==> config.mk <==
export PLATFORM = asap7
export DESIGN_NAME = lcd1602_reader_flat
export DESIGN_NICKNAME = d
export VERILOG_FILES = /design/src/rtl/lcd1602_reader_if.sv /design/src/rtl/lcd1602_reader.sv /design/src/flat_wrapper.sv
export SDC_FILE = /design/constraint.sdc
export NUM_CORES = 1
export LEC_CHECK = 0
export ABC_CLOCK_PERIOD_IN_PS = 470
export BUFFER_PORTS_ARGS = -buffer_cell BUFx2_ASAP7_75t_R
export CAP_MARGIN = 20
export CORE_MARGIN = 1
export CORE_UTILIZATION = 46
export CORNER = WC
export CTS_CLUSTER_SIZE = 8
export DETAILED_ROUTE_END_ITERATION = 16
export PLACE_DENSITY_LB_ADDON = 0.1
export RECOVER_POWER = 25
export SKIP_CTS_REPAIR_TIMING = 1
export SKIP_LAST_GASP = 1
export SLEW_MARGIN = 10
export SYNTH_ARGS = -nofsm -noshare
export SYNTH_HDL_FRONTEND = slang
export SYNTH_SLANG_ARGS = --single-unit
==> constraint.sdc <==
# times in ps, capacitances in fF
create_clock -name clk -period 470 [get_ports clk]
set_clock_uncertainty 10 [all_clocks]
set_input_delay 94 -clock clk [delete_from_list [all_inputs] [get_ports clk]]
set_output_delay 94 -clock clk [all_outputs]
set_load 2 [all_outputs]
==> src/rtl/lcd1602_reader_if.sv <==
// Request/response handshake and LCD pin bundle for the LCD1602 read engine.
// The master side is the requester plus panel; the slave side is the reader.
interface lcd1602_reader_if;
  logic       rd_req;
  logic       rd_rs;
  logic       rd_poll;
  logic [7:0] lcd_data_in;
  logic       LCD_RS;
  logic       LCD_RW;
  logic       LCD_EN;
  logic       rd_ready;
  logic [7:0] rd_data;
  logic       rd_valid;
  logic       bf_timeout;

  modport master (
    output rd_req, rd_rs, rd_poll, lcd_data_in,
    input  LCD_RS, LCD_RW, LCD_EN, rd_ready, rd_data, rd_valid, bf_timeout
  );

  modport slave (
    input  rd_req, rd_rs, rd_poll, lcd_data_in,
    output LCD_RS, LCD_RW, LCD_EN, rd_ready, rd_data, rd_valid, bf_timeout
  );
endinterface

==> src/rtl/lcd1602_reader.sv <==
// LCD1602 read engine: one timed RS/RW/EN read strobe per request, optionally
// repeated on the busy flag until it clears or the poll budget runs out.
module lcd1602_reader #(
  parameter int unsigned SETUP_CYC   = 4,
  parameter int unsigned EN_HIGH_CYC = 12,
  parameter int unsigned HOLD_CYC    = 4,
  parameter int unsigned POLL_MAX    = 200
) (
  input logic             clk,
  input logic             rst,
  lcd1602_reader_if.slave bus
);

  localparam logic [7:0] SetupLast = 8'(SETUP_CYC - 1);
  localparam logic [7:0] EnLast    = 8'(EN_HIGH_CYC - 1);
  localparam logic [7:0] HoldLast  = 8'(HOLD_CYC - 1);
  localparam logic [7:0] PollMax   = 8'(POLL_MAX);

  typedef enum logic [2:0] {StIdle, StSetup, StEnHi, StHold, StDone} state_e;

  state_e     state_q, state_d;
  logic [7:0] phase_q, phase_d;
  logic [7:0] poll_cnt_q, poll_cnt_d;
  logic [7:0] cap_q, cap_d;
  logic [7:0] data_q, data_d;
  logic       rs_q, rs_d;
  logic       poll_q, poll_d;

  logic lcd_rs, lcd_rw, lcd_en, ready, valid, timeout;

  always_ff @(posedge clk) begin
    if (rst) begin
      state_q    <= StIdle;
      phase_q    <= '0;
      poll_cnt_q <= '0;
      cap_q      <= '0;
      data_q     <= '0;
      rs_q       <= 1'b0;
      poll_q     <= 1'b0;
    end else begin
      state_q    <= state_d;
      phase_q    <= phase_d;
      poll_cnt_q <= poll_cnt_d;
      cap_q      <= cap_d;
      data_q     <= data_d;
      rs_q       <= rs_d;
      poll_q     <= poll_d;
    end
  end

  always_comb begin
    state_d    = state_q;
    phase_d    = phase_q;
    poll_cnt_d = poll_cnt_q;
    cap_d      = cap_q;
    data_d     = data_q;
    rs_d       = rs_q;
    poll_d     = poll_q;
    lcd_rs     = 1'b0;
    lcd_rw     = 1'b0;
    lcd_en     = 1'b0;
    ready      = 1'b0;
    valid      = 1'b0;
    timeout    = 1'b0;

    unique case (state_q)
      StIdle: begin
        ready = 1'b1;
        if (bus.rd_req) begin
          rs_d       = bus.rd_rs;
          // Polling only makes sense on the busy-flag register.
          poll_d     = bus.rd_poll & ~bus.rd_rs;
          poll_cnt_d = '0;
          phase_d    = '0;
          state_d    = StSetup;
        end
      end
      StSetup: begin
        lcd_rs = rs_q;
        lcd_rw = 1'b1;
        if (phase_q == SetupLast) begin
          phase_d = '0;
          state_d = StEnHi;
        end else begin
          phase_d = phase_q + 8'd1;
        end
      end
      StEnHi: begin
        lcd_rs = rs_q;
        lcd_rw = 1'b1;
        lcd_en = 1'b1;
        if (phase_q == EnLast) begin
          cap_d      = bus.lcd_data_in;
          poll_cnt_d = poll_cnt_q + 8'd1;
          phase_d    = '0;
          state_d    = StHold;
        end else begin
          phase_d = phase_q + 8'd1;
        end
      end
      StHold: begin
        lcd_rs = rs_q;
        lcd_rw = 1'b1;
        if (phase_q == HoldLast) begin
          phase_d = '0;
          if (poll_q && cap_q[7] && (poll_cnt_q < PollMax)) begin
            state_d = StSetup;
          end else begin
            data_d  = cap_q;
            state_d = StDone;
          end
        end else begin
          phase_d = phase_q + 8'd1;
        end
      end
      StDone: begin
        valid   = 1'b1;
        timeout = poll_q & cap_q[7];
        state_d = StIdle;
      end
      default: state_d = StIdle;
    endcase
  end

  assign bus.LCD_RS     = lcd_rs;
  assign bus.LCD_RW     = lcd_rw;
  assign bus.LCD_EN     = lcd_en;
  assign bus.rd_ready   = ready;
  assign bus.rd_data    = data_q;
  assign bus.rd_valid   = valid;
  assign bus.bf_timeout = timeout;

endmodule

==> src/flat_wrapper.sv <==
// flat-port wrapper written by rule: the top's interface ports become plain ports
module lcd1602_reader_flat 
#(
  parameter int unsigned SETUP_CYC   = 4,
  parameter int unsigned EN_HIGH_CYC = 12,
  parameter int unsigned HOLD_CYC    = 4,
  parameter int unsigned POLL_MAX    = 200
)
  (clk, rst, bus_rd_req, bus_rd_rs, bus_rd_poll, bus_lcd_data_in, bus_LCD_RS, bus_LCD_RW, bus_LCD_EN, bus_rd_ready, bus_rd_data, bus_rd_valid, bus_bf_timeout);
  lcd1602_reader_if bus_i ();
  input logic clk;
  input logic rst;
  input wire logic [$bits(bus_i.rd_req)-1:0] bus_rd_req;
  input wire logic [$bits(bus_i.rd_rs)-1:0] bus_rd_rs;
  input wire logic [$bits(bus_i.rd_poll)-1:0] bus_rd_poll;
  input wire logic [$bits(bus_i.lcd_data_in)-1:0] bus_lcd_data_in;
  output wire logic [$bits(bus_i.LCD_RS)-1:0] bus_LCD_RS;
  output wire logic [$bits(bus_i.LCD_RW)-1:0] bus_LCD_RW;
  output wire logic [$bits(bus_i.LCD_EN)-1:0] bus_LCD_EN;
  output wire logic [$bits(bus_i.rd_ready)-1:0] bus_rd_ready;
  output wire logic [$bits(bus_i.rd_data)-1:0] bus_rd_data;
  output wire logic [$bits(bus_i.rd_valid)-1:0] bus_rd_valid;
  output wire logic [$bits(bus_i.bf_timeout)-1:0] bus_bf_timeout;
  assign bus_i.rd_req = bus_rd_req;
  assign bus_i.rd_rs = bus_rd_rs;
  assign bus_i.rd_poll = bus_rd_poll;
  assign bus_i.lcd_data_in = bus_lcd_data_in;
  assign bus_LCD_RS = bus_i.LCD_RS;
  assign bus_LCD_RW = bus_i.LCD_RW;
  assign bus_LCD_EN = bus_i.LCD_EN;
  assign bus_rd_ready = bus_i.rd_ready;
  assign bus_rd_data = bus_i.rd_data;
  assign bus_rd_valid = bus_i.rd_valid;
  assign bus_bf_timeout = bus_i.bf_timeout;
  lcd1602_reader #(.SETUP_CYC(SETUP_CYC), .EN_HIGH_CYC(EN_HIGH_CYC), .HOLD_CYC(HOLD_CYC), .POLL_MAX(POLL_MAX)) u_core (.clk(clk), .rst(rst), .bus(bus_i));
endmodule
==> asap7_excerpts/config.mk <==
# Some lines of asap7/config.mk
# The design's config.mk overrides what is set with ?=.
export DONT_USE_CELLS          = *x1p*_ASAP7* *xp*_ASAP7*
export DONT_USE_CELLS          += SDF* ICG*
export IO_PLACER_H             ?= M4
export IO_PLACER_V             ?= M5
export MIN_ROUTING_LAYER       ?= M2
export MIN_CLK_ROUTING_LAYER   ?= M4
export MAX_ROUTING_LAYER       ?= M7
==> asap7_excerpts/tech.lef <==
# Some lines of asap7/lef/asap7_tech_1x_201209.lef
LAYER M2
  TYPE ROUTING ;
  DIRECTION HORIZONTAL ;
  WIDTH 0.018 ;
  PITCH 0.045 0.036 ;
END M2
LAYER M3
  TYPE ROUTING ;
  DIRECTION VERTICAL ;
  PITCH 0.036 ;
  WIDTH 0.018 ;
END M3
LAYER M4
  TYPE ROUTING ;
  DIRECTION HORIZONTAL ;
  PITCH 0.048 ;
  WIDTH 0.024 ;
END M4
LAYER M5
  TYPE ROUTING ;
  DIRECTION VERTICAL ;
  PITCH 0.048 ;
  WIDTH 0.024 ;
END M5
LAYER M6
  TYPE ROUTING ;
  DIRECTION HORIZONTAL ;
  PITCH 0.064 ;
  WIDTH 0.032 ;
END M6
LAYER M7
  TYPE ROUTING ;
  DIRECTION VERTICAL ;
  PITCH 0.064 ;
  WIDTH 0.032 ;
  TYPE ROUTING ;
  DIRECTION VERTICAL ;
END M7
# Some lines of asap7/lef/asap7sc7p5t_28_R_1x_220121a.lef
SITE asap7sc7p5t
  CLASS CORE ;
  SIZE 0.054 BY 0.270 ;
END asap7sc7p5t
==> asap7_excerpts/setRC.tcl <==
# Some lines of asap7/setRC.tcl
# kohm/um and fF/um, for estimates until the routed wires are extracted.
set_layer_rc -layer M2 -resistance 4.62311E-02 -capacitance 1.84542E-01
set_layer_rc -layer M3 -resistance 3.63251E-02 -capacitance 1.53955E-01
set_layer_rc -layer M4 -resistance 2.03083E-02 -capacitance 1.89434E-01
set_layer_rc -layer M5 -resistance 1.93005E-02 -capacitance 1.71593E-01
set_layer_rc -layer M6 -resistance 1.18619E-02 -capacitance 1.76146E-01
set_layer_rc -layer M7 -resistance 1.25311E-02 -capacitance 1.47030E-01
set_wire_rc -signal -resistance 3.23151E-02 -capacitance 1.73323E-01
set_wire_rc -clock -resistance 5.13971E-02 -capacitance 1.44549E-01
==> asap7_excerpts/cells.lib <==
/* An excerpt, not the whole library; the values are those that the flow read. It holds, for a
   selection of cell families, the type with the most total area after synthesis of run 1. Some
   cells of the worst setup path after layout of run 1 are included. Some of that path's arcs have
   their delay table, with only the index points near the path's slews and loads. Units and nominal
   conditions, the same in each file, are given once. Other cells, attributes and tables are
   omitted. */
/* asap7/lib/NLDM/asap7sc7p5t_AO_RVT_SS_nldm_211120.lib.gz */
library (asap7sc7p5t_AO_RVT_SS_nldm_211120) {
  delay_model : table_lookup;
  capacitive_load_unit (1,ff);
  leakage_power_unit : "1pW";
  time_unit : "1ps";
  voltage_unit : "1V";
  nom_temperature : 100;
  nom_voltage : 0.63;
  operating_conditions (PVT_0P63V_100C) {
    process : 1;
    temperature : 100;
    voltage : 0.63;
  }
  cell (AOI221x1_ASAP7_75t_R) {
    area : 0.20412;
    leakage_power () {
      value : 1776.63;
    }
    pin (Y) {
      direction : output;
      function : "(!A1 * !B1 * !C) + (!A1 * !B2 * !C) + (!A2 * !B1 * !C) + (!A2 * !B2 * !C)";
      max_capacitance : 46.08;
    }
    pin (A1) {
      direction : input;
      capacitance : 0.820883;
    }
    pin (A2) {
      direction : input;
      capacitance : 0.775728;
    }
    pin (B1) {
      direction : input;
      capacitance : 0.822134;
    }
    pin (B2) {
      direction : input;
      capacitance : 0.782233;
    }
    pin (C) {
      direction : input;
      capacitance : 0.816621;
    }
  }
}
/* asap7/lib/NLDM/asap7sc7p5t_INVBUF_RVT_SS_nldm_220122.lib.gz */
library (asap7sc7p5t_INVBUF_RVT_SS_nldm_211120) {
  lu_table_template (delay_template_7x7_x1) {
    variable_1 : input_net_transition;
    variable_2 : total_output_net_capacitance;
  }
  cell (BUFx2_ASAP7_75t_R) {
    area : 0.0729;
    pin (Y) {
      direction : output;
      function : "A";
      max_capacitance : 92.16;
      timing () {
        related_pin : "A";
        timing_sense : positive_unate;
        timing_type : combinational;
        cell_fall (delay_template_7x7_x1) {
          index_1 ("5, 10, 20, 40, 80");
          index_2 ("1.44, 2.88, 5.76, 11.52, 23.04");
          values ( \
            "27.6902, 32.3373, 40.2369, 54.6986, 82.7959", \
            "29.3422, 33.9744, 41.8852, 56.3616, 84.4575", \
            "32.9584, 37.607, 45.5072, 60.0092, 88.1342", \
            "39.9892, 44.6455, 52.5143, 66.8659, 94.9252", \
            "51.0861, 56.051, 64.2226, 78.8034, 106.827" \
          );
        }
      }
    }
    pin (A) {
      direction : input;
      capacitance : 0.5065;
    }
  }
  cell (INVx1_ASAP7_75t_R) {
    area : 0.04374;
    pin (Y) {
      direction : output;
      function : "!A";
      max_capacitance : 46.08;
      timing () {
        related_pin : "A";
        timing_sense : negative_unate;
        timing_type : combinational;
        cell_fall (delay_template_7x7_x1) {
          index_1 ("10, 20, 40");
          index_2 ("0.72, 1.44");
          values ( \
            "10.0385, 13.475", \
            "13.3213, 17.2632", \
            "17.9629, 23.5335" \
          );
        }
      }
    }
    pin (A) {
      direction : input;
      capacitance : 0.578766;
    }
  }
}
/* asap7/lib/NLDM/asap7sc7p5t_OA_RVT_SS_nldm_211120.lib.gz */
library (asap7sc7p5t_OA_RVT_SS_nldm_211120) {
  cell (OA211x2_ASAP7_75t_R) {
    area : 0.11664;
    leakage_power () {
      value : 2244.72;
    }
    pin (Y) {
      direction : output;
      function : "(A1 * B * C) + (A2 * B * C)";
      max_capacitance : 92.16;
    }
    pin (A1) {
      direction : input;
      capacitance : 0.452518;
    }
    pin (A2) {
      direction : input;
      capacitance : 0.481403;
    }
    pin (B) {
      direction : input;
      capacitance : 0.364942;
    }
    pin (C) {
      direction : input;
      capacitance : 0.375156;
    }
  }
}
/* asap7/lib/NLDM/asap7sc7p5t_SEQ_RVT_SS_nldm_220123.lib */
library (asap7sc7p5t_SEQ_RVT_SS_nldm_220123) {
  lu_table_template (delay_template_7x7) {
    variable_1 : input_net_transition;
    variable_2 : total_output_net_capacitance;
  }
  cell (DFFHQNx1_ASAP7_75t_R) {
    area : 0.2916;
    leakage_power () {
      value : 3148.24;
    }
    pin (QN) {
      direction : output;
      function : "IQN";
      max_capacitance : 46.08;
      timing () {
        related_pin : "CLK";
        timing_sense : non_unate;
        timing_type : rising_edge;
        cell_fall (delay_template_7x7) {
          index_1 ("40, 80");
          index_2 ("1.44, 2.88");
          values ( \
            "89.5065, 102.591", \
            "100.137, 113.216" \
          );
        }
      }
    }
    pin (CLK) {
      direction : input;
      capacitance : 0.446638;
    }
    pin (D) {
      direction : input;
      capacitance : 0.524726;
    }
    ff (IQN,IQNN) {
      clocked_on : "CLK";
      next_state : "!D";
    }
  }
}
/* asap7/lib/NLDM/asap7sc7p5t_SIMPLE_RVT_SS_nldm_211120.lib.gz */
library (asap7sc7p5t_SIMPLE_RVT_SS_nldm_211120) {
  lu_table_template (delay_template_7x7_x1) {
    variable_1 : input_net_transition;
    variable_2 : total_output_net_capacitance;
  }
  cell (AND2x2_ASAP7_75t_R) {
    area : 0.08748;
    pin (Y) {
      direction : output;
      function : "(A * B)";
      max_capacitance : 92.16;
      timing () {
        related_pin : "B";
        timing_sense : positive_unate;
        timing_type : combinational;
        cell_fall (delay_template_7x7_x1) {
          index_1 ("5, 10, 20, 40");
          index_2 ("1.44, 2.88, 5.76");
          values ( \
            "28.4799, 33.1928, 41.1152", \
            "30.1334, 34.8366, 42.7967", \
            "33.7086, 38.4094, 46.3877", \
            "40.9098, 45.5245, 53.4123" \
          );
        }
      }
    }
    pin (A) {
      direction : input;
      capacitance : 0.447496;
    }
    pin (B) {
      direction : input;
      capacitance : 0.490388;
    }
  }
  cell (AND3x1_ASAP7_75t_R) {
    area : 0.08748;
    leakage_power () {
      value : 1507.8;
    }
    pin (Y) {
      direction : output;
      function : "(A * B * C)";
      max_capacitance : 46.08;
    }
    pin (A) {
      direction : input;
      capacitance : 0.548668;
    }
    pin (B) {
      direction : input;
      capacitance : 0.511133;
    }
    pin (C) {
      direction : input;
      capacitance : 0.510343;
    }
  }
  cell (NAND2x1_ASAP7_75t_R) {
    area : 0.08748;
    pin (Y) {
      direction : output;
      function : "(!A) + (!B)";
      max_capacitance : 46.08;
      timing () {
        related_pin : "A";
        timing_sense : negative_unate;
        timing_type : combinational;
        cell_rise (delay_template_7x7_x1) {
          index_1 ("5, 10, 20");
          index_2 ("0.72, 1.44");
          values ( \
            "15.0962, 19.883", \
            "16.7544, 21.5823", \
            "20.3222, 25.1208" \
          );
        }
      }
    }
    pin (A) {
      direction : input;
      capacitance : 0.924899;
    }
    pin (B) {
      direction : input;
      capacitance : 0.924444;
    }
  }
}
== Use of the excerpt's cells after synthesis of run 1 ==
Cells by type
  DFFHQNx1: number 37, area of all instances 10.789 um^2
  AOI221x1: number 9, area of all instances 1.837 um^2
  AND3x1: number 19, area of all instances 1.662 um^2
  OA211x2: number 13, area of all instances 1.516 um^2
  AND2x2: number 16, area of all instances 1.400 um^2
  INVx1: number 32, area of all instances 1.400 um^2
  BUFx2: number 18, area of all instances 1.312 um^2
  NAND2x1: number 9, area of all instances 0.787 um^2
  other types (25): number 87, area of all instances 10.512 um^2
  total: number 240, area of all instances 31.216 um^2

== Worst setup path after layout of run 1, arc by arc ==
Loads are pin plus wire capacitance. Wire resistance can move a delay away from a plain table lookup.
Start of the path
  path type: reg-to-output
  launch clock arrival: 79.9 ps
Arc by arc
  DFFHQNx1: arc CLK to QN, transitions rise to fall, wire delay to the input 0.0 ps, input slew 57.0 ps, output load 1.50 fF, cell delay 94.5 ps, output arrival 174.4 ps
  BUFx2: arc A to Y, transitions fall to fall, wire delay to the input 0.1 ps, input slew 40.6 ps, output load 6.63 fF, cell delay 54.5 ps, output arrival 229.0 ps
  AND2x2: arc A to Y, transitions fall to fall, wire delay to the input 0.7 ps, input slew 41.6 ps, output load 2.03 fF, cell delay 44.7 ps, output arrival 274.3 ps
  AND2x2: arc B to Y, transitions fall to fall, wire delay to the input 0.1 ps, input slew 18.8 ps, output load 1.55 fF, cell delay 33.6 ps, output arrival 308.1 ps
  NAND2x1: arc A to Y, transitions fall to rise, wire delay to the input 0.1 ps, input slew 16.3 ps, output load 0.72 fF, cell delay 19.0 ps, output arrival 327.2 ps
  INVx1: arc A to Y, transitions rise to fall, wire delay to the input 0.1 ps, input slew 23.9 ps, output load 0.59 fF, cell delay 13.4 ps, output arrival 340.7 ps
  BUFx2: arc A to Y, transitions fall to fall, wire delay to the input 0.0 ps, input slew 12.4 ps, output load 2.19 fF, cell delay 32.6 ps, output arrival 373.3 ps
End of the path
  data arrival time: 373.4 ps
  data required time: 366.0 ps
  setup slack: -7.4 ps

==> results of run 1 <==
-- worst min-delay path by stage --
stage | startpoint | endpoint | depth (start not counted) | slack, ps
2_1_floorplan | u_core.bus.rd_data[7] | u_core.bus.rd_data[7] | 1 | 73
3_3_place_gp | u_core.bus.rd_data[7] | u_core.bus.rd_data[7] | 1 | 77
3_5_place_dp | u_core.bus.rd_data[7] | u_core.bus.rd_data[7] | 1 | 76
4_1_cts | bus_lcd_data_in[2] | u_core.cap_q[2] | 2 | 42
5_1_grt | bus_lcd_data_in[3] | u_core.cap_q[3] | 2 | 36
6_report | bus_lcd_data_in[2] | u_core.cap_q[2] | 2 | 44
-- routing by layer --
layer | share of wire, % | track usage, %
M7 | 0 | 0
M6 | 0 | 0
M5 | 2.6 | 2.085
M4 | 7.7 | 2.524
M3 | 45 | 13.00
M2 | 45 | 17.78
-- sequential cells by signal (all words and copies together) (netlist names) --
signal              cells
u_core.bus.rd_data      8
u_core.cap_q            8
u_core.phase_q          8
u_core.poll_cnt_q       8
u_core.state_q          3
u_core.poll_q           1
u_core.rs_q             1
-- cell families after synthesis --
logic type	after synthesis	synth area share (%)
and+or+nand+nor	89	27.18
AOI/OAI and AO/OA	57	26.48
xor gates and xnor gates	2	1.028
DFF	37	34.56
buffers and inverters	55	10.74
-- cell type report --
class	instances	share of cell area, %
Tap cell	60	5.070
Clock inverter	1	0.2957
Sequential cell	37	31.26
Clock buffer	7	1.986
Multi-Input combinational cell	148	49.47
Timing Repair Buffer	37	7.816
Inverter	32	4.098
-- worst register-to-register path, stage by stage (launching register included) --
cell and delay (ps):
DFFHQNx1 110, OR2x2 52, OR5x1 93, BUFx2 65
OAI21x1 25, OA211x2 43
-- stage by stage --
stage / cells / hold WS, ps / TNS [ps] / total power [uW]
6_report: 322 / 44.05 / -7.428 / 133.5
3_3_place_gp: 313 / 76.91 / 0 / 91.75
4_1_cts: 321 / 42.35 / -35.36 / 134.4
3_5_place_dp: 313 / 76.27 / 0 / 91.73
5_1_grt: 322 / 36.22 / -31.22 / 137.9
2_1_floorplan: 240 / 72.62 / 0 / 88.92
-- power breakdown --
part / switching [uW] / internal [uW]
logic: 6.44 / 5.72
clock network: 25.3 / 19.7
registers: 1.22 / 74.7
total: 33.0 / 100
-- cells in the final DEF, fill, tap and decap left out, drive strengths merged --
cell	netlist	final
AO211	1	1
NAND2	9	9
OAI21	11	11
XNOR2	1	1
BUF	23	44
AND5	6	6
AO31	5	5
NOR3	1	1
INV	32	33
AOI211	1	1
OA31	2	2
OA21	9	9
XOR2	1	1
OA211	13	13
NOR2	8	8
AO221	1	1
AOI221	9	9
OR3	14	14
AO21	3	3
DFFHQN	37	37
OR4	5	5
AND4	4	4
AO222	1	1
OR5	4	4
AND3	19	19
OR2	3	3
AND2	16	16
AOI21	1	1
==> impl_metrics.json, run 1 <==
{
  "grt_max_degree": 16,
  "place_ws_ps": 59.01,
  "min_path_type": "in -> reg",
  "path_clk_slew_ps": 58,
  "critPathLaunchType": "register",
  "synth.distinct_cells": 33,
  "hold_viol_final": 0,
  "routed_wl_um": 574,
  "cp_max_fo": 10,
  "synthToLayoutAreaGrowth_pct": 10.56,
  "cts_buffer_depth": 2,
  "grt_util_all_layers_pct": 7.233,
  "wl_m3_um": 258,
  "status": "finished, violations left",
  "cp.arrival_ps": 373,
  "cts.sinks": 37,
  "dp_hpwl_um": 436,
  "globalplace.congestion": 0.5560,
  "final-setup-viol-count": 1,
  "slew_headroom_pct": 62.32,
  "antennaDiodeCount": 0,
  "ys.flop_type": "DFFHQNx1",
  "path_depth": 6,
  "clock-root-buffer": "BUFx2",
  "slowest_delay_ps": 94,
  "grt.overflow.total": 0,
  "critPathSlowestCell": "DFFHQNx1",
  "rows": 30,
  "slew_violations": 0,
  "fin_util_pct": 51.91,
  "synth_top_area_cell": "DFFHQNx1",
  "drc": 0,
  "cp-startpoint": "u_core.state_q[0]",
  "layout-drive-gt1-share_pct": 38.55,
  "cts.htree.levels": 2,
  "finalCritPeriodShare_pct": 101.6,
  "route.m4.wl_um": 44,
  "netlist_top_cells_count": "DFFHQNx1 (37), INVx1 (32), AND3x1 (19), BUFx2 (18), AND2x2 (16)",
  "coreArea_um2": 66.48,
  "synthesis.area_um2": 31.22,
  "worstSetupEndpoint": "bus_bf_timeout",
  "synthCells": 240,
  "dieHeight_um": 10.24,
  "nets": 274,
  "leakage_uw": 0.4347,
  "start_util_pct": 46.95,
  "syn_area_per_cell_um2": 0.1301,
  "drt-pass1-iter-count": 3,
  "crit_chain": "BUFx2 > AND2x2 > AND2x2 > NAND2x1 > INVx1 > BUFx2",
  "ys_ff_latch": 37,
  "synth_top_area_share_pct": 34.56,
  "wl_m2_um": 256,
  "fp.dieW_um": 10.24,
  "first_global_vias": 1995,
  "synth.most_common_cell": "DFFHQNx1",
  "ant_nets": 0,
  "rsz0062_at_grt": "true",
  "finalWorstSetupSlack_ps": -7.428,
  "dr.first_iter.drc_count": 35,
  "power.density_nw_per_um2": 3868,
  "worst_slew_pin_slew_ps": 120.6,
  "synth_nets": 253,
  "portBuffers": 26,
  "ys_warn_count": 1,
  "synthArstFlopShare_pct": 0,
  "pin_count": 27,
  "placed_cell_area_um2": 33.64,
  "cp_data_required_time_ps": 366,
  "maxCapViolCount": 0,
  "vdd_drop_max_mv": 1.177,
  "path_class": "reg -> out",
  "r2r_slack_ps": 54,
  "r2r-end": "u_core.cap_q[4]",
  "synth_area_leaders": "DFFHQNx1 (35%), AOI221x1 (5.9%), AND3x1 (5.3%), OA211x2 (4.9%), AND2x2 (4.5%)",
  "num_vias": 2213,
  "fmax_ghz": 2.095,
  "timing.rr.start": "u_core.phase_q[0]",
  "path_delay_family": "buffers and inverters",
  "numCtsBuffers": 5,
  "dieArea_um2": 104.8,
  "seqCellArea_um2": 10.79,
  "ff2ff_path_depth": 5,
  "multi_input_area_um2": 17.07,
  "final.fill_count": 359,
  "min_period_ps": 477.4,
  "wl_per_cell_um": 1.783,
  "fin_area_um2": 34.51,
  "grt_pass1_wl_um": 941,
  "cp-end-kind": "output pin",
  "cts_tree": "built",
  "yosysSeqAreaShare_pct": 34.56,
  "avgViaCountPerCell": 6.873,
  "clock_latency_ps": 80,
  "failed_checks": "negative setup slack",
  "worst-path-buf-inv": 3
}
No activity file was read; power rests on OpenSTA's default activity.
==> run 2, diff against run 1 <==
- CORE_ASPECT_RATIO: unset -> 0.75
- CORE_MARGIN: 1 -> 0.75
==> run 2 against run 1 <==
The run now ends clean. Sequential power barely moved. Clock power grew 22%. Via count increased by 1.9%. Critical path depth shrank 1. Register-to-register slack got worse by 5 ps. Core utilization grew 0.30 points. Setup slack better by 11 ps. Die area is 9.3% lower. First-iteration DRC count grew 120%. Fmax increased by 2.4%. Cell count shrank 1.2%. Critical endpoint is now bus_LCD_EN. Largest cell class unchanged. Largest power group unchanged.
==> impl_metrics.json, run 2 (synthesized netlist as in run 1, its figures left out) <==
{
  "worst-path-buf-inv": 3,
  "clock_latency_ps": 82,
  "numCtsBuffers": 5,
  "cp.arrival_ps": 362,
  "min_path_type": "in -> reg",
  "path_clk_slew_ps": 61,
  "antennaDiodeCount": 0,
  "cts_tree": "built",
  "rows": 26,
  "dp_hpwl_um": 443.1,
  "cts.sinks": 37,
  "ant_nets": 0,
  "dr.first_iter.drc_count": 78,
  "clock-root-buffer": "BUFx2",
  "path_class": "reg -> out",
  "critPathSlowestCell": "DFFHQNx1",
  "power_uw": 144.0,
  "final_cells": 318,
  "crit_chain": "BUFx2 > NAND2x1 > OR2x2 > INVx2 > BUFx2",
  "portBuffers": 26,
  "synthToLayoutAreaGrowth_pct": 11.58,
  "wl_per_cell_um": 1.862,
  "pin_count": 27,
  "multi_input_area_um2": 17.07,
  "first_global_vias": 1979,
  "start_util_pct": 46.79,
  "worst_slew_pin_slew_ps": 131.3,
  "grt_util_all_layers_pct": 7.924,
  "cp-end-kind": "output pin",
  "layout-drive-gt1-share_pct": 39.85,
  "final_common_cell": "BUFx2",
  "fp.dieW_um": 11.01,
  "maxCapViolCount": 0,
  "post-place-cells": 308,
  "hold_viol_final": 0,
  "grt.overflow.total": 0,
  "critPathLaunchType": "register",
  "final-setup-viol-count": 0,
  "slew_violations": 0,
  "finalCritPeriodShare_pct": 99.24,
  "placed_cell_area_um2": 33.62,
  "grt_most_used_layer": "M2",
  "final.fill_count": 359,
  "num_vias": 2254,
  "path_common_cell": "BUFx2",
  "nets": 278,
  "cp_data_required_time_ps": 366,
  "cp_max_fo": 11,
  "slowest_delay_ps": 91,
  "hold-worst-slack_ps": 40.96,
  "power.density_nw_per_um2": 4133,
  "status": "finished clean",
  "grt_max_degree": 14,
  "rsz0062_at_grt": "true",
  "drt-pass1-iter-count": 3,
  "dieArea_um2": 95.08,
  "path_delay_family": "buffers and inverters",
  "avgViaCountPerCell": 7.088,
  "drc": 0,
  "cts.htree.levels": 2,
  "fin_tns_setup_ps": 0,
  "grt_use_m3_pct": 11.82,
  "fin_area_um2": 34.83,
  "seqCellArea_um2": 10.79,
  "globalplace.congestion": 0.5845,
  "dieHeight_um": 8.634,
  "routed_wl_um": 592,
  "use_m2_pct": 22.75,
  "vdd_drop_max_mv": 1.741,
  "coreArea_um2": 66.72,
  "layout.cells.most_common_list": "BUFx2 (43), DFFHQNx1 (37), INVx1 (30)",
  "cts_buffer_depth": 2,
  "fmax_ghz": 2.144,
  "m4_usage_pct": 2.320,
  "leakage_uw": 0.4466,
  "min_period_ps": 466.4,
  "grt_pass1_wl_um": 962,
  "slew_headroom_pct": 58.97
}
[run 2: cell type report]
class | instances | share of cell area, %
clock inverters | 1 | 0.2093
repair buffers | 41 | 8.707
well taps | 52 | 4.353
clock buffers | 7 | 2.637
multi-input cells | 148 | 49.02
inverters | 32 | 4.102
flip-flops and latches | 37 | 30.98
[run 2: worst paths after layout]
kind / from / to / slack (ps) / depth (start not counted)
max: u_core.state_q[0] / bus_LCD_EN / 4 / 5
min: bus_lcd_data_in[5] / u_core.cap_q[5] / 41 / 2
max reg2reg: u_core.phase_q[1] / u_core.state_q[2] / 49 / 5
min reg2reg: u_core.bus.rd_data[7] / u_core.bus.rd_data[7] / 74 / 1
[run 2: routing by layer]
layer | share of wire [%] | up-vias | routed length (um)
M1 | - | 898 | -
M7 | 0 | - | 0
M4 | 9.5 | 21 | 56
M6 | 0 | 0 | 0
M5 | 1.9 | 0 | 11
M2 | 50 | 1204 | 296
M3 | 39 | 131 | 228
[run 2: worst register-to-register path, delay by kind of cell, from the launching register on]
family          cells  stage delay (ps)
simple gates        3              187
buf+inv             1               65
flops               1              108
compound gates      1               38
[run 2: power by group]
group / total [uW] / switching, uW / internal (uW) / leakage [uW]
sequential: 75.8 / 1.01 / 74.7 / 0.0940
clock: 54.9 / 25.9 / 28.9 / 0.0176
combinational: 13.3 / 6.82 / 6.12 / 0.335
total: 144 / 33.8 / 110 / 0.447
[run 2: stage by stage]
step | utilization (%) | worst slack [ps]
floorplan | - | 71.03
global placement | 50.39 | 63.75
detailed placement | 50.39 | 55.25
CTS | 51.88 | -17.01
global route | 52.21 | -13.42
finish | 52.21 | 3.572
==> run 3, diff against run 2 <==
- ABC_AREA: unset -> 1
- MAX_ROUTING_LAYER: unset -> M5
==> run 3 against run 2 <==
Clock power fell by 1%. Largest cell class unchanged. Wire length fell by 5.9%. Synthesized cell count up 14%. First-iteration DRC count decreased by 38%.
==> impl_metrics.json, run 3 <==
{
  "status": "finished clean",
  "cts_buffer_depth": 2,
  "cp_data_required_time_ps": 366,
  "post-place-cells": 353,
  "maxCapViolCount": 0,
  "final_cells": 367,
  "rows": 26,
  "start_util_pct": 48.28,
  "synthesis.area_um2": 33.13,
  "power_frac_comb_pct": 32.8,
  "finalWorstSetupSlack_ps": 21.33,
  "p_sw_uw": 70.26,
  "critPathLaunchType": "register",
  "numCtsBuffers": 5,
  "place_ws_ps": 59.56,
  "power.density_nw_per_um2": 5346,
  "grt_util_all_layers_pct": 9.792,
  "synth_area_leaders": "DFFHQNx1 (33%), NOR2x1 (9.5%), OAI21x1 (9.2%), AOI21x1 (8.8%), NAND2x1 (7.9%)",
  "final_common_cell": "BUFx2",
  "portBuffers": 26,
  "cts_tree": "built",
  "dp_hpwl_um": 435.2,
  "cp.arrival_ps": 345,
  "finalCritPeriodShare_pct": 95.46,
  "ys_ff_latch": 37,
  "fp.dieW_um": 11.30,
  "synthCells": 273,
  "cp-end-kind": "output pin",
  "seq_power_share_pct": 40.4,
  "synth_nets": 286,
  "clockPowerShare_pct": 26.8,
  "path_class": "reg -> out",
  "grt.overflow.total": 0,
  "leakage_uw": 0.4799,
  "vdd_drop_max_mv": 1.918,
  "coreArea_um2": 68.61,
  "netlist_top_cells_count": "INVx1 (38), DFFHQNx1 (37), NOR2x1 (36), NAND2x1 (30), OAI21x1 (26)",
  "worst_slew_pin_slew_ps": 141.9,
  "layout-drive-gt1-share_pct": 29.84,
  "clock_latency_ps": 81,
  "routed_wl_um": 557,
  "syn_area_per_cell_um2": 0.1213,
  "drc": 0,
  "slew_violations": 0,
  "globalplace.congestion": 0.5617,
  "multi_input_area_um2": 19.46,
  "min_period_ps": 448.7,
  "num_vias": 2147,
  "pin_count": 27,
  "first_global_vias": 2042,
  "cp_max_fo": 6,
  "hold_viol_final": 0,
  "grt_max_degree": 16,
  "dieHeight_um": 8.849,
  "final-setup-viol-count": 0,
  "internal_power_uw": 132.1,
  "min_path_type": "in -> reg",
  "grt_pass1_wl_um": 935,
  "seqCellArea_um2": 10.79,
  "avgViaCountPerCell": 5.850,
  "nets": 327,
  "power_uw": 202.8,
  "clock-root-buffer": "BUFx2",
  "synthArstFlopShare_pct": 0,
  "ant_nets": 0,
  "synth.distinct_cells": 25,
  "wl_per_cell_um": 1.518,
  "cts.sinks": 37,
  "synthToLayoutAreaGrowth_pct": 14.52,
  "slew_headroom_pct": 55.65,
  "antennaDiodeCount": 0,
  "synth_top_area_share_pct": 32.57,
  "fmax_ghz": 2.229,
  "path_clk_slew_ps": 58,
  "dr.first_iter.drc_count": 48,
  "rsz0062_at_grt": "false",
  "cts.htree.levels": 2,
  "yosysSeqAreaShare_pct": 32.57,
  "dieArea_um2": 99.98,
  "synth.most_common_cell": "INVx1",
  "layout.cells.most_common_list": "BUFx2 (44), INVx1 (38), NOR2x1 (37), DFFHQNx1 (37), NAND2x1 (30)",
  "ys.flop_type": "DFFHQNx1",
  "switching_share_pct": 34.64,
  "synth_top_area_cell": "DFFHQNx1",
  "final.fill_count": 394,
  "drt-pass1-iter-count": 3,
  "ys_warn_count": 1
}
==> run 3: changes by cell type after synthesis, moves of 12 or more <==
cell / before / now
NAND2x1: 9 / 30
BUFx2: 18 / 4
OAI21x1: 11 / 26
OR3x1: 14 / 2
AOI21x1: 1 / 25
NOR2x1: 8 / 36
OA211x2: 13 / 1
==> run 3: kinds of logic after synthesis <==
group / synth area share (%)
and+or+nand+nor: 32.26
AOI/OAI and AO/OA: 23.94
buffers and inverters: 8.803
DFF: 32.57
xor gates and xnor gates: 2.421
==> run 3: critical path: stages (launching register included) <==
cell,delay (ps)
DFFHQNx1,118
BUFx2,53
NOR2x1,23
AND2x2,36
BUFx2,33
==> run 3: path summary, 6_finish.rpt <==
path	start	end	slack (ps)	cells past startpoint
setup / recovery	u_core.state_q[2]	bus_bf_timeout	21	4
hold / removal	bus_lcd_data_in[5]	u_core.cap_q[5]	50	3
setup reg to reg	u_core.state_q[1]	u_core.poll_cnt_q[4]	44	8
hold reg to reg	u_core.bus.rd_data[7]	u_core.bus.rd_data[7]	67	1
==> run 3: area by class of cell <==
| cell class | instances | share of cell area (%) |
|---|---|---|
| repair buffers | 43 | 8.417 |
| inverters | 43 | 5.227 |
| clock buffers | 7 | 2.421 |
| clock inverters | 1 | 0.1922 |
| well taps | 52 | 3.997 |
| multi-input cells | 184 | 51.31 |
| flip-flops and latches | 37 | 28.44 |
==> run 3: metrics by stage <==
step | utilization, % | setup TNS [ps] | hold WS, ps | instance area (um^2)
after floorplan | - | 0 | 65.58 | 33.13
after global placement | 53.08 | 0 | 67.66 | 36.42
after detailed placement | 53.08 | 0 | 68.48 | 36.42
after CTS | 54.53 | -38.71 | 46.50 | 37.41
after global routing | 55.29 | 0 | 40.75 | 37.94
final | 55.29 | 0 | 49.86 | 37.94
==> run 3: power by group through the flow <==
stage               registers [uW]  logic [uW]  clock network, uW
finish                        82.0        66.5               54.3
global route                  82.3        70.4               57.8
CTS                           83.3        61.7               55.5
detailed placement            86.6        61.6                  0
global placement              86.6        62.0                  0
floorplan                     86.1        50.2                  0
==> run 3: metal layers <==
metal | track usage (%) | share of wire [%] | routed length (um) | vias up
M7 | - | 0 | 0 | -
M6 | - | 0 | 0 | 0
M5 | 3.233 | 4.1 | 23 | 0
M4 | 2.351 | 6.1 | 34 | 30
M3 | 12.30 | 42 | 233 | 79
M2 | 19.30 | 48 | 266 | 1092
M1 | - | - | - | 946
